`config.mk`:
```
export PLATFORM = ihp-sg13g2
export DESIGN_NAME = cpu_ctrl_fsm
export DESIGN_NICKNAME = d
export VERILOG_FILES = /design/src/rtl/cpu_pkg.sv /design/src/rtl/cpu_decode.sv /design/src/rtl/cpu_ctrl_fsm.sv
export SDC_FILE = /design/constraint.sdc
export NUM_CORES = 1
export LEC_CHECK = 0
export ABC_AREA = 1
export BUFFER_PORTS_ARGS = -buffer_cell sg13g2_buf_4
export CORE_MARGIN = 20
export CORE_UTILIZATION = 38
export CTS_CLUSTER_DIAMETER = 120
export DETAILED_ROUTE_END_ITERATION = 6
export PLACE_DENSITY = 0.6
export SYNTH_ARGS = -nofsm -noshare
export SYNTH_HDL_FRONTEND = slang
export SYNTH_SLANG_ARGS = --single-unit
```
`constraint.sdc`:
```
create_clock -name CLK -period 1.85 [get_ports CLK]
set_input_delay 0.185 -clock CLK [delete_from_list [all_inputs] [get_ports CLK]]
set_output_delay 0.185 -clock CLK [all_outputs]
set_load 0.005 [all_outputs]
```
`src/rtl/cpu_pkg.sv`:
```
// Shared definitions for the 16-bit CPU control path: opcodes, ALU operations,
// sequencer state encoding and instruction-word field helpers.
package cpu_pkg;

    localparam logic [4:0] OP_ADD  = 5'd0;
    localparam logic [4:0] OP_SUB  = 5'd1;
    localparam logic [4:0] OP_OR   = 5'd2;
    localparam logic [4:0] OP_AND  = 5'd3;
    localparam logic [4:0] OP_XOR  = 5'd4;
    localparam logic [4:0] OP_SL   = 5'd5;
    localparam logic [4:0] OP_SR   = 5'd6;
    localparam logic [4:0] OP_ADDI = 5'd7;
    localparam logic [4:0] OP_SUBI = 5'd8;
    localparam logic [4:0] OP_ORI  = 5'd9;
    localparam logic [4:0] OP_ANDI = 5'd10;
    localparam logic [4:0] OP_XORI = 5'd11;
    localparam logic [4:0] OP_SLI  = 5'd12;
    localparam logic [4:0] OP_SRI  = 5'd13;
    localparam logic [4:0] OP_BR   = 5'd14;
    localparam logic [4:0] OP_GT   = 5'd15;
    localparam logic [4:0] OP_LT   = 5'd16;
    localparam logic [4:0] OP_EQ   = 5'd17;
    localparam logic [4:0] OP_STW  = 5'd18;
    localparam logic [4:0] OP_LDW  = 5'd19;

    localparam logic [3:0] ALU_IDLE = 4'd0;
    localparam logic [3:0] ALU_ADD  = 4'd1;
    localparam logic [3:0] ALU_SUB  = 4'd2;
    localparam logic [3:0] ALU_OR   = 4'd3;
    localparam logic [3:0] ALU_AND  = 4'd4;
    localparam logic [3:0] ALU_XOR  = 4'd5;
    localparam logic [3:0] ALU_SL   = 4'd6;
    localparam logic [3:0] ALU_SR   = 4'd7;
    localparam logic [3:0] ALU_GT   = 4'd8;
    localparam logic [3:0] ALU_LT   = 4'd9;
    localparam logic [3:0] ALU_EQ   = 4'd10;

    localparam logic [2:0] ST_FETCH  = 3'd0;
    localparam logic [2:0] ST_DECODE = 3'd1;
    localparam logic [2:0] ST_EXEC   = 3'd2;
    localparam logic [2:0] ST_WB     = 3'd3;
    localparam logic [2:0] ST_MEM    = 3'd4;
    localparam logic [2:0] ST_HALT   = 3'd5;

    localparam int IR_OP_LSB  = 0;
    localparam int IR_RD_LSB  = 5;
    localparam int IR_RA_LSB  = 8;
    localparam int IR_RB_LSB  = 11;
    localparam int IR_IMM_LSB = 8;

    typedef enum logic [1:0] {
        CLS_ALU     = 2'd0,
        CLS_BR      = 2'd1,
        CLS_MEM     = 2'd2,
        CLS_ILLEGAL = 2'd3
    } instr_class_e;

    function automatic logic [4:0] ir_opcode(input logic [15:0] ir);
        return ir[IR_OP_LSB +: 5];
    endfunction

    function automatic logic [2:0] ir_rd(input logic [15:0] ir);
        return ir[IR_RD_LSB +: 3];
    endfunction

    function automatic logic [2:0] ir_ra(input logic [15:0] ir);
        return ir[IR_RA_LSB +: 3];
    endfunction

    function automatic logic [2:0] ir_rb(input logic [15:0] ir);
        return ir[IR_RB_LSB +: 3];
    endfunction

    function automatic logic [7:0] ir_imm8(input logic [15:0] ir);
        return ir[IR_IMM_LSB +: 8];
    endfunction

    function automatic logic [15:0] sext8(input logic [7:0] v);
        return {{8{v[7]}}, v};
    endfunction

endpackage

```
`src/rtl/cpu_decode.sv`:
```
// Combinational opcode decoder: maps a 5-bit opcode to its ALU operation,
// immediate select, instruction class and store flag.
module cpu_decode
    import cpu_pkg::*;
(
    input  logic [4:0]   opcode,
    output logic [3:0]   alu_op,
    output logic         imm_sel,
    output instr_class_e iclass,
    output logic         is_store
);

    // Opcode table; anything not listed falls through to the illegal class.
    always_comb begin
        alu_op   = ALU_IDLE;
        imm_sel  = 1'b0;
        iclass   = CLS_ILLEGAL;
        is_store = 1'b0;
        case (opcode)
            OP_ADD:  begin alu_op = ALU_ADD; iclass = CLS_ALU; end
            OP_SUB:  begin alu_op = ALU_SUB; iclass = CLS_ALU; end
            OP_OR:   begin alu_op = ALU_OR;  iclass = CLS_ALU; end
            OP_AND:  begin alu_op = ALU_AND; iclass = CLS_ALU; end
            OP_XOR:  begin alu_op = ALU_XOR; iclass = CLS_ALU; end
            OP_SL:   begin alu_op = ALU_SL;  iclass = CLS_ALU; end
            OP_SR:   begin alu_op = ALU_SR;  iclass = CLS_ALU; end
            OP_GT:   begin alu_op = ALU_GT;  iclass = CLS_ALU; end
            OP_LT:   begin alu_op = ALU_LT;  iclass = CLS_ALU; end
            OP_EQ:   begin alu_op = ALU_EQ;  iclass = CLS_ALU; end
            OP_ADDI: begin alu_op = ALU_ADD; imm_sel = 1'b1; iclass = CLS_ALU; end
            OP_SUBI: begin alu_op = ALU_SUB; imm_sel = 1'b1; iclass = CLS_ALU; end
            OP_ORI:  begin alu_op = ALU_OR;  imm_sel = 1'b1; iclass = CLS_ALU; end
            OP_ANDI: begin alu_op = ALU_AND; imm_sel = 1'b1; iclass = CLS_ALU; end
            OP_XORI: begin alu_op = ALU_XOR; imm_sel = 1'b1; iclass = CLS_ALU; end
            OP_SLI:  begin alu_op = ALU_SL;  imm_sel = 1'b1; iclass = CLS_ALU; end
            OP_SRI:  begin alu_op = ALU_SR;  imm_sel = 1'b1; iclass = CLS_ALU; end
            OP_BR:   begin iclass = CLS_BR; end
            OP_STW:  begin iclass = CLS_MEM; is_store = 1'b1; end
            OP_LDW:  begin iclass = CLS_MEM; end
            default: begin iclass = CLS_ILLEGAL; end
        endcase
    end

endmodule

```
`src/rtl/cpu_ctrl_fsm.sv`:
```
// Multi-cycle instruction sequencer: fetch, decode, execute, write-back and
// data-memory access, owning only the PC, IR, fault flag and wait counter.
module cpu_ctrl_fsm
    import cpu_pkg::*;
#(
    parameter logic [15:0] PC_RESET    = 16'h0000,
    parameter int unsigned MEM_TIMEOUT = 255
) (
    input  logic        CLK,
    input  logic        reset,
    output logic        imem_req,
    output logic [15:0] imem_addr,
    input  logic        imem_ack,
    input  logic [15:0] imem_rdata,
    output logic        dmem_req,
    output logic        dmem_we,
    input  logic        dmem_ack,
    output logic [3:0]  alu_op,
    output logic        alu_imm_sel,
    output logic [15:0] alu_imm,
    output logic [2:0]  rf_ra,
    output logic [2:0]  rf_rb,
    output logic        rf_we,
    output logic [2:0]  rf_wa,
    output logic        rf_wd_sel,
    output logic [15:0] pc,
    output logic        busy,
    output logic        fault
);

    // Counter value on the last permitted waiting cycle of a handshake.
    localparam logic [7:0] TIMEOUT_LAST = 8'(MEM_TIMEOUT - 32'd1);

    logic [2:0]   state_r;
    logic [15:0]  pc_r;
    logic [15:0]  ir_r;
    logic         fault_r;
    logic [7:0]   wait_r;

    logic [3:0]   dec_alu_op_s;
    logic         dec_imm_sel_s;
    instr_class_e dec_class_s;
    logic         dec_is_store_s;
    logic [15:0]  pc_inc_s;
    logic [15:0]  pc_br_s;

    cpu_decode u_decode (
        .opcode   (ir_opcode(ir_r)),
        .alu_op   (dec_alu_op_s),
        .imm_sel  (dec_imm_sel_s),
        .iclass   (dec_class_s),
        .is_store (dec_is_store_s)
    );

    assign pc_inc_s = pc_r + 16'd1;
    assign pc_br_s  = pc_inc_s + sext8(ir_imm8(ir_r));

    // Sequencer state, PC, IR, sticky fault and per-access wait counter.
    always_ff @(posedge CLK) begin
        if (!reset) begin
            state_r <= ST_FETCH;
            pc_r    <= PC_RESET;
            ir_r    <= 16'h0000;
            fault_r <= 1'b0;
            wait_r  <= 8'd0;
        end else begin
            case (state_r)
                ST_FETCH: begin
                    if (imem_ack) begin
                        ir_r    <= imem_rdata;
                        state_r <= ST_DECODE;
                    end else if (wait_r == TIMEOUT_LAST) begin
                        state_r <= ST_HALT;
                        fault_r <= 1'b1;
                    end else begin
                        wait_r <= wait_r + 8'd1;
                    end
                end
                ST_DECODE: begin
                    case (dec_class_s)
                        CLS_ILLEGAL: begin
                            state_r <= ST_HALT;
                            fault_r <= 1'b1;
                        end
                        CLS_BR: begin
                            pc_r    <= pc_br_s;
                            state_r <= ST_FETCH;
                            wait_r  <= 8'd0;
                        end
                        CLS_MEM: begin
                            state_r <= ST_MEM;
                            wait_r  <= 8'd0;
                        end
                        default: begin
                            state_r <= ST_EXEC;
                        end
                    endcase
                end
                ST_EXEC: begin
                    state_r <= ST_WB;
                end
                ST_WB: begin
                    pc_r    <= pc_inc_s;
                    state_r <= ST_FETCH;
                    wait_r  <= 8'd0;
                end
                ST_MEM: begin
                    if (dmem_ack) begin
                        pc_r    <= pc_inc_s;
                        state_r <= ST_FETCH;
                        wait_r  <= 8'd0;
                    end else if (wait_r == TIMEOUT_LAST) begin
                        state_r <= ST_HALT;
                        fault_r <= 1'b1;
                    end else begin
                        wait_r <= wait_r + 8'd1;
                    end
                end
                ST_HALT: begin
                    state_r <= ST_HALT;
                end
                default: begin
                    state_r <= ST_HALT;
                    fault_r <= 1'b1;
                end
            endcase
        end
    end

    // Strobes decoded from the registered state; only rf_we/rf_wd_sel see dmem_ack.
    always_comb begin
        imem_req    = 1'b0;
        dmem_req    = 1'b0;
        dmem_we     = 1'b0;
        alu_op      = ALU_IDLE;
        alu_imm_sel = 1'b0;
        rf_we       = 1'b0;
        rf_wd_sel   = 1'b0;
        case (state_r)
            ST_FETCH: begin
                imem_req = 1'b1;
            end
            ST_EXEC: begin
                alu_op      = dec_alu_op_s;
                alu_imm_sel = dec_imm_sel_s;
            end
            ST_WB: begin
                rf_we = 1'b1;
            end
            ST_MEM: begin
                dmem_req = 1'b1;
                dmem_we  = dec_is_store_s;
                if (dmem_ack && !dec_is_store_s) begin
                    rf_we     = 1'b1;
                    rf_wd_sel = 1'b1;
                end else begin
                    rf_we     = 1'b0;
                    rf_wd_sel = 1'b0;
                end
            end
            default: begin
                imem_req = 1'b0;
            end
        endcase
    end

    // I-type reads rd as operand A; STW reads rd as the store data on port B.
    assign rf_ra     = dec_imm_sel_s ? ir_rd(ir_r) : ir_ra(ir_r);
    assign rf_rb     = dec_is_store_s ? ir_rd(ir_r) : ir_rb(ir_r);
    assign rf_wa     = ir_rd(ir_r);
    assign alu_imm   = {8'h00, ir_imm8(ir_r)};
    assign imem_addr = pc_r;
    assign pc        = pc_r;
    assign busy      = (state_r != ST_HALT);
    assign fault     = fault_r;

endmodule

```
==> results of run 1 <==
[area by class of cell]
cell class / count / area [sq um] / area share, %
Multi-Input combinational cell: 336 / 3160 / 38.8
Sequential cell: 44 / 2160 / 26.5
Timing Repair Buffer: 181 / 1910 / 23.5
Inverter: 67 / 383 / 4.70
Tie cell: 52 / 377 / 4.63
Clock buffer: 9 / 131 / 1.60
Clock inverter: 4 / 21.8 / 0.267
[how the worst max path moves through the flow]
stage	depth (start not counted)	from	slack, ns	to
2_1_floorplan	19	imem_addr[0]	-0.10	imem_addr[15]
3_3_place_gp	19	imem_addr[0]	-0.13	imem_addr[15]
3_5_place_dp	19	imem_addr[0]	-0.18	imem_addr[15]
4_1_cts	19	imem_addr[0]	-0.16	imem_addr[15]
5_1_grt	19	imem_addr[1]	-0.37	imem_addr[15]
6_report	19	imem_addr[1]	-0.17	imem_addr[15]
[metal layers]
metal / up-vias / GRT usage [%]
Metal1: 1946 / -
Metal2: 1446 / 16.6
Metal3: 41 / 9.79
Metal4: 0 / 0
Metal5: - / 0
[repair_timing]
action,in CTS,in global routing
pin swaps,14,14
endpoints found under the setup margin,5,16
hold endpoints to repair,0,0
gates resized for setup,4,9
setup buffers,16,5
[flip-flops by register name, indices dropped and copies added (netlist names)]
name,count
imem_addr,16
ir_r,16
wait_r,8
state_r,3
fault,1
[worst max-delay path: stages (launching register included)]
cell and delay, ns:
dfrbpq_1 0.19, nand3_1 0.13, nor3_2 0.16, nand2_2 0.09
nor2_2 0.09, inv_2 0.04, nor3_2 0.11, nand2_2 0.08
nor2_2 0.07, inv_2 0.04, nor3_2 0.13, buf_1 0.11
xor2_1 0.15, buf_2 0.12, nand3_1 0.11, nand3_1 0.08
nand2_1 0.05, nand2_1 0.05, nand2_2 0.05, a21oi_2 0.05
[per-stage QoR]
step,instances,worst slack [ns],TNS [ns],cell area [sq um]
after floorplan,552,-0.100,-0.195,6530
after global placement,667,-0.133,-0.371,7850
after detailed placement,667,-0.179,-0.642,7850
after CTS,695,-0.162,-0.633,8120
after global routing,693,-0.370,-1.73,8140
final,693,-0.175,-0.515,8140
[cells in the mapped netlist, drive strengths merged]
master | number | area share, %
inv | 67 | 6.1
nand2b | 6 | 0.97
buf | 53 | 8.1
tiehi | 1 | 0.12
a221oi | 3 | 0.71
a22oi | 2 | 0.35
and3 | 1 | 0.21
and4 | 1 | 0.24
nand3b | 2 | 0.41
a21oi | 62 | 9.3
nor2 | 54 | 6.5
o21ai | 43 | 6.3
nor2b | 4 | 0.65
dfrbpq | 44 | 35
and2 | 3 | 0.44
nand3 | 21 | 3.1
xor2 | 9 | 2.1
nor3 | 20 | 3.4
a21o | 3 | 0.62
tielo | 1 | 0.12
xnor2 | 20 | 4.7
nand2 | 80 | 10
nand4 | 2 | 0.35
[logic make-up (layout without fill, tap and decap cells)]
family,Yosys count,after routing
other,2,52
AO/OA/AOI/OAI,113,113
flip-flops,44,44
AND/OR/NAND/NOR,194,194
XOR/XNOR,29,29
buffers and inverters,120,261
[where the power goes]
part,internal (W),switching (W)
Sequential,0.00163,0.000165
Combinational,0.000983,0.00105
Clock,0.000186,0.000230
==> results by group, run 1 <==
Status
  – Status: complete, but fails checks
  – Failing checks: negative setup slack

Route
  – Remaining antenna violation count: 0
  – Metal3 routed WL: 5460 microns
  – Avg Vias per Cell: 4.95
  – Highest metal used: Metal4
  – DRT iter0 DRCs: 158
  – DRT Wirelength: 13000 microns
  – DRC: 0
  – DR WL Metal4: 194 microns
  – Drt first pass iters: 4
  – Routed vias: 3433
  – Metal2 wire length: 7370 microns
  – Routed length per placed instance: 18.8 microns

STA
  – Peak Freq: 0.494 GHz
  – Max_slew headroom: 91.4%
  – Final setup viols: 4
  – Hold_ws: 0.124 ns
  – Slew @ Worst Pin: 0.215 ns
  – Final Cycle Share: 109%
  – Unrepaired setup endpoints after global routing: yes
  – Final WS setup: -0.175 ns
  – Final max-slew violation count: 0
  – Max-fanout violation count: 0
  – Worst Clk Skew: 0.0101 ns
  – Final min period: 2.02 ns
  – Final Hold Viols: 0

Floorplanning
  – Tapcell Cnt: 0
  – Core area: 15400 sq um
  – Initial Util: 40.1%
  – Site Rows: 32
  – Die Footprint: 28000 sq um
  – Die H: 167 microns
  – Die width: 167 microns
  – Top Ports: 89

Min path
  – Hold path start: reset
  – Hold-critical path depth: 3
  – Hold Path Class: input pin to flip-flop
  – WHS Endpoint: ir_r[3]

Setup path
  – Setup CP Type: flip-flop to flip-flop
  – Critical Path Source Type: flip-flop
  – FF-to-FF setup slack: -0.17 ns
  – FF-to-FF End: imem_addr[15]
  – WP data arrival: 2.13 ns
  – Worst r2r src: imem_addr[1]
  – Reg2Reg Depth: 19
  – Setup crit end kind: flip-flop
  – Req. time, crit path: 1.96 ns
  – Worst-path fanout max: 3

Pwr
  – Pwr/cell area: 522 nW/um^2
  – Peak VDD IR: 4.82 mV
  – P_leak: 489 nW
  – Final total power: 0.00425 W

Synthesis
  – XOR/XNOR Fraction of Synth Area: 6.82%
  – Cells after synthesis: 502
  – Largest family of logic cells by synthesized area: simple AND/OR/NAND/NOR gates
  – Synthesized area per cell: 12.3 sq um
  – Sequential area share after synthesis: 34.9%
  – Yosys warning total: 1
  – Count of state elements after synthesis: 44
  – Cell area after synthesis: 6170 sq um
  – Mux contribution to synthesized area: 0%
  – Post-synthesis simple-gate area fraction: 26.5%
  – Complex-gate fraction of the synthesized area: 17.3%
  – Yosys cell types: 35

Clock network
  – Worst skew pair latency: 0.23 ns
  – Hold_buf cts: 0
  – Clk buf depth: 2
  – TritonCTS clock tree: built
  – Worst-path clk slew: 0.05 ns
  – CTS H-tree depth: 3
  – CTS buffer count: 9
  – CTS root buf: buf_4
  – CTS Sinks: 44

Global route
  – First-pass GRT wire length: 21100 microns
  – Global-route usage over all layers: 6.40%
  – Number of global-route vias before repair: 3396
  – GRT overflow: 0
  – Initial antenna violation count: 0
  – Pin count of the biggest net entering global routing: 9

Cells and area
  – Layout area overhead: 32.0%
  – Final core utilization: 52.9%
  – Fillcell total: 956
  – # diodes: 0
  – Commonest non-fill, non-tap cells in the layout: 94 x buf_1, 90 x buf_4, 65 x nand2_1, 63 x inv_1, 59 x a21oi_1
  – Final Net Count: 711
  – Commonest non-fill, non-tap cell in the layout: buf_1
  – Share of post-route cells with drive strength above 1: 19.9%

Placement
  – Port bufs: 80
  – Dpl hpwl: 10800 microns
  – Routability cong.: 0.534

Run
  – Max Cap Violations: 0
(Power assumes the default switching activity.)
==> run 2, diff against run 1 <==
ABC_CLOCK_PERIOD_IN_PS = 1850   (was unset)
PLACE_DENSITY = 0.59   (was 0.6)
SYNTH_HIERARCHICAL = 1   (was unset)
==> results by group, run 2 <==
Status
  – Status: complete, but fails checks
  – Failing checks: negative setup slack

Route
  – Routed vias: 3808
  – Routed length per placed instance: 19.4 microns
  – Remaining antenna violation count: 0
  – DRT iter0 DRCs: 185
  – DRC: 0
  – DRT Wirelength: 14800 microns
  – Avg Vias per Cell: 4.98
  – Drt first pass iters: 4

Placement
  – Dpl hpwl: 11600 microns
  – Area after DPL: 8200 sq um
  – Placed insts: 715
  – Routability cong.: 0.526
  – Port bufs: 80

Global route
  – Pin count of the biggest net entering global routing: 9
  – First-pass GRT wire length: 23500 microns
  – Number of global-route vias before repair: 3768
  – Global-route usage over all layers: 7.16%
  – Initial antenna violation count: 0
  – GRT overflow: 0

Clock network
  – CTS root buf: buf_4
  – CTS Sinks: 44
  – CTS buffer count: 9
  – CTS H-tree depth: 3
  – Worst skew pair latency: 0.23 ns
  – Worst-path clk slew: 0.05 ns
  – Clk buf depth: 2
  – TritonCTS clock tree: built

Synthesis
  – Post-synth top cells: 71 x inv_1, 70 x nand2_1, 60 x a21oi_1
  – Yosys warning total: 4
  – Cell area after synthesis: 6200 sq um
  – Synthesized area per cell: 11.9 sq um
  – Most frequent cell after synthesis: inv_1
  – Synth area leaders: dfrbpq_1 35%, a21oi_1 8.8%, nand2_1 8.2%
  – Yosys cell types: 29
  – Top-area cell type share of the netlist area: 34.8%
  – Cells after synthesis: 520
  – Count of state elements after synthesis: 44
  – Yosys top cell by area: dfrbpq_1
  – Sequential area share after synthesis: 34.8%
  – Top FF cell, synth: dfrbpq_1

Cells and area
  – Commonest non-fill, non-tap cell in the layout: buf_1
  – Fin cells: 764
  – Share of post-route cells with drive strength above 1: 22.4%
  – Fillcell total: 953
  – Commonest non-fill, non-tap cells in the layout: 143 x buf_1, 89 x buf_4, 71 x inv_1, 57 x a21oi_1, 56 x nand2_1
  – Flip-flop and latch area: 2160 sq um
  – Area used by multi-input combinational logic: 3360 sq um
  – Final Net Count: 779
  – Layout area overhead: 41.1%
  – # diodes: 0
  – Final instance area: 8750 sq um

Run
  – Max Cap Violations: 0

Floorplanning
  – Top Ports: 89
  – Core area: 15900 sq um
  – Initial Util: 39.1%
  – Tapcell Cnt: 0
  – Die width: 168 microns
  – Die Footprint: 28100 sq um
  – Die H: 168 microns
  – Site Rows: 33

STA
  – Final max-slew violation count: 0
  – Peak Freq: 0.478 GHz
  – Max_slew headroom: 84.9%
  – Max-fanout violation count: 0
  – Final Hold Viols: 0
  – Final WS setup: -0.240 ns
  – Worst Clk Skew: 0.00796 ns
  – Final min period: 2.09 ns
  – Hold_ws: 0.153 ns
  – Setup_tns: -0.844 ns
  – Final setup viols: 6
  – Unrepaired setup endpoints after global routing: yes
  – Final Cycle Share: 113%
  – Slew @ Worst Pin: 0.378 ns

Setup path
  – Req. time, crit path: 1.96 ns
  – WP data arrival: 2.20 ns
  – FF-to-FF setup slack: -0.24 ns
  – Worst-path fanout max: 5
  – Critical Path Start: imem_addr[0]
  – Setup CP Type: flip-flop to flip-flop
  – Reg2Reg Depth: 24
  – FF-to-FF End: imem_addr[1]
  – Worst r2r src: imem_addr[0]
  – Setup crit end kind: flip-flop
  – Critical Path Source Type: flip-flop
  – CP endpoint: imem_addr[1]

Pwr
  – Pwr/cell area: 618 nW/um^2
  – Peak VDD IR: 9.25 mV
  – Final total power: 0.00541 W
  – P_leak: 490 nW

Min path
  – Hold Path Class: input pin to flip-flop
run 2: layout make-up:
class                           instances  share of cell area, %
Clock buffer                           12                   1.74
Clock inverter                          4                  0.249
Inverter                               76                   4.96
Multi-Input combinational cell        351                   38.4
Sequential cell                        44                   24.7
Tie cell                               52                   4.31
Timing Repair Buffer                  225                   25.6
run 2: worst min-delay path by stage:
stage           endpoint  cells past startpoint           from
2_1_floorplan  wait_r[0]                      2      wait_r[0]
5_1_grt          ir_r[2]                      3  imem_rdata[2]
3_3_place_gp   wait_r[0]                      2      wait_r[0]
3_5_place_dp   wait_r[0]                      2      wait_r[0]
4_1_cts          ir_r[0]                      3  imem_rdata[0]
6_report         ir_r[2]                      3  imem_rdata[2]
run 2: metrics by stage:
| stage | util (%) | setup WS (ns) |
|---|---|---|
| 2_1_floorplan | - | -0.0664 |
| 3_3_place_gp | 51.7 | -0.0554 |
| 3_5_place_dp | 51.7 | -0.133 |
| 4_1_cts | 54.3 | -0.110 |
| 5_1_grt | 55.2 | -0.422 |
| 6_report | 55.2 | -0.240 |
run 2: cells by family after synthesis:
kind of cell / after synthesis / synth area share (%)
flops: 44 / 34.8
compound gates: 116 / 17.4
xor+xnor: 29 / 6.79
buf+inv: 123 / 12.4
other cells: 2 / 0.234
simple gates: 206 / 28.4
run 2: timing repair:
action,4_1_cts,5_1_grt
gates resized for setup,18,20
pin swaps,11,19
endpoints found under the setup margin,6,13
hold buffers,0,0
setup buffers,24,11
gates cloned,0,0
run 2: critical path, stage by stage (launching register included):
cell and delay [ns]:
dfrbpq_2 0.21, buf_8 0.08, xnor2_1 0.15, nand2_2 0.09, buf_1 0.09, buf_1 0.07
buf_1 0.08, buf_1 0.07, buf_1 0.07, buf_1 0.07, buf_1 0.07, buf_1 0.06
buf_1 0.06, buf_1 0.07, buf_1 0.08, buf_1 0.07, buf_1 0.07, buf_1 0.06
buf_1 0.06, buf_1 0.07, buf_1 0.06, nand2b_1 0.04, xnor2_1 0.09, nand2_1 0.06
a21oi_1 0.07
run 2: power breakdown:
group	internal, W	total [W]	switching [W]
Clock	0.000204	0.000457	0.000252
Combinational	0.00147	0.00302	0.00155
Sequential	0.00172	0.00193	0.000214
run 2: routing by layer:
metal	routed length [microns]	up-vias	track usage [%]
Metal5	1	-	0
Metal4	554	2	0.226
Metal3	6150	84	10.7
Metal2	8090	1634	18.7
Metal1	-	2088	-
==> run 3, diff against run 2 <==
--- a/config.mk
+++ b/config.mk
@@ -15,2 +15,3 @@
 export PLACE_DENSITY = 0.59
+export REMOVE_ABC_BUFFERS = 1
 export SYNTH_ARGS = -nofsm -noshare
==> constraint.sdc (replaced) <==
create_clock -name CLK -period 1.85 [get_ports CLK]
set_input_delay 0.37 -clock CLK [delete_from_list [all_inputs] [get_ports CLK]]
set_output_delay 0.37 -clock CLK [all_outputs]
set_load 0.005 [all_outputs]
==> results by group, run 3 (synthesized netlist as in run 2, its figures left out) <==
Placement
  – Routability cong.: 0.520
  – Dpl hpwl: 11300 microns
  – Port bufs: 80
  – Area after DPL: 8150 sq um

Setup path
  – Worst-path fanout max: 8
  – Setup crit end kind: flip-flop
  – Critical Path Source Type: flip-flop
  – Req. time, crit path: 1.96 ns
  – WP data arrival: 2.27 ns
  – Setup CP Type: flip-flop to flip-flop

Cells and area
  – Commonest non-fill, non-tap cells in the layout: 145 x buf_1, 90 x buf_4, 73 x inv_1, 57 x nand2_1, 57 x a21oi_1
  – Layout area overhead: 41.8%
  – Commonest non-fill, non-tap cell in the layout: buf_1
  – # diodes: 0
  – Share of post-route cells with drive strength above 1: 21.7%
  – Final Net Count: 787
  – Final core utilization: 55.4%
  – Final instance area: 8790 sq um

STA
  – Final max-slew violation count: 0
  – Unrepaired setup endpoints after global routing: yes
  – Worst Clk Skew: 0.00609 ns
  – Max_slew headroom: 86.8%
  – Peak Freq: 0.463 GHz
  – Final Hold Viols: 0
  – Max-fanout violation count: 0
  – Final Cycle Share: 117%
  – Slew @ Worst Pin: 0.330 ns
  – Setup_tns: -1.34 ns
  – Final min period: 2.16 ns
  – Final setup viols: 7
  – Final WS setup: -0.309 ns
  – Hold_ws: 0.296 ns

Route
  – DRT iter0 DRCs: 130
  – Routed length per placed instance: 19.2 microns
  – Drt first pass iters: 4
  – DRT Wirelength: 14800 microns
  – Remaining antenna violation count: 0
  – Avg Vias per Cell: 5.01
  – DRC: 0
  – Routed vias: 3852

Global route
  – First-pass GRT wire length: 24400 microns
  – Number of global-route vias before repair: 3985
  – Pin count of the biggest net entering global routing: 9
  – GRT overflow: 0
  – Global-route usage over all layers: 7.33%
  – Initial antenna violation count: 0

Clock network
  – Clk buf depth: 2
  – CTS buffer count: 9
  – CTS H-tree depth: 3
  – CTS Sinks: 44
  – CTS root buf: buf_4
  – TritonCTS clock tree: built
  – Worst-path clk slew: 0.05 ns
  – Worst skew pair latency: 0.23 ns

Floorplanning
  – Core area: 15900 sq um
  – Die Footprint: 28100 sq um
  – Initial Util: 39.1%
  – Die width: 168 microns
  – Die H: 168 microns
  – Top Ports: 89
  – Site Rows: 33
  – Tapcell Cnt: 0

Status
  – Failing checks: negative setup slack
  – Status: complete, but fails checks

Pwr
  – P_leak: 483 nW
  – Peak VDD IR: 13.1 mV
  – Pwr/cell area: 616 nW/um^2

Run
  – Max Cap Violations: 0

Min path
  – Hold Path Class: flip-flop to flip-flop
==> run 3: cell count changes in the layout (fill, tap and decap cells not counted) <==
cell	delta
nor2b_1	+1
nor2b_2	-1
buf_1	+2
dfrbpq_2	+1
nand2_2	-1
dfrbpq_1	-1
buf_2	+1
nor2_2	-4
inv_1	+2
buf_4	+1
buf_8	+1
nand2_1	+1
nor2_1	+4
inv_2	-2
==> run 3: through the flow <==
stage               cells  total power [W]  setup slack [ns]
detailed placement    709          0.00463            -0.133
finish                769          0.00542            -0.309
CTS                   772          0.00532            -0.121
global placement      709          0.00459           -0.0996
floorplan             523          0.00332           -0.0972
global route          769          0.00590            -0.444
==> run 3: cell type report <==
cell class	instances	area, sq um
flip-flops and latches	44	2170
fillers	986	7080
inverters	76	430
clock inverters	4	21.8
clock buffers	9	131
repair buffers	233	2320
multi-input cells	351	3340
tie cells	52	377
==> run 3: worst paths after layout <==
kind                      from           end  slack, ns  cells after the start
hold reg to reg      wait_r[0]     wait_r[0]       0.30                      2
setup reg to reg  imem_addr[0]  imem_addr[1]      -0.31                     24
hold / removal       wait_r[0]     wait_r[0]       0.30                      2
setup / recovery  imem_addr[0]  imem_addr[1]      -0.31                     24
==> run 3: metal layers <==
metal   wire length [microns]  GRT usage [%]  share of wire [%]  up-vias
Metal5                     21              0               0.14        -
Metal4                    490          0.404                3.3        4
Metal3                   6100           11.0                 41       86
Metal2                   8160           19.0                 55     1661
Metal1                      -              -                  -     2101
==> run 3: where the power goes <==
| group | internal, W | switching [W] |
|---|---|---|
| registers | 0.00172 | 0.000202 |
| clock network | 0.000186 | 0.000233 |
| logic | 0.00148 | 0.00159 |
| total | 0.00339 | 0.00203 |
==> run 3: what timing repair did <==
item,CTS,global route
setup buffers,50,11
pin swaps,11,24
gates resized for setup,14,24
hold endpoints to repair,0,0
cloned,0,0
endpoints found under the setup margin,6,21
hold buffers,0,0
==> run 3: critical path, stage by stage, from the launching register on <==
cell and delay [ns]:
dfrbpq_2 0.20, buf_8 0.08, xnor2_1 0.12, buf_2 0.12, nor2_2 0.10, buf_1 0.10
buf_1 0.07, buf_2 0.06, buf_1 0.06, buf_1 0.07, buf_1 0.07, buf_1 0.06
buf_1 0.07, buf_1 0.06, buf_1 0.07, buf_1 0.07, buf_1 0.06, buf_1 0.07
buf_1 0.07, buf_1 0.06, buf_1 0.06, nand2b_1 0.08, xnor2_1 0.11, nand2_2 0.08
a21oi_2 0.07
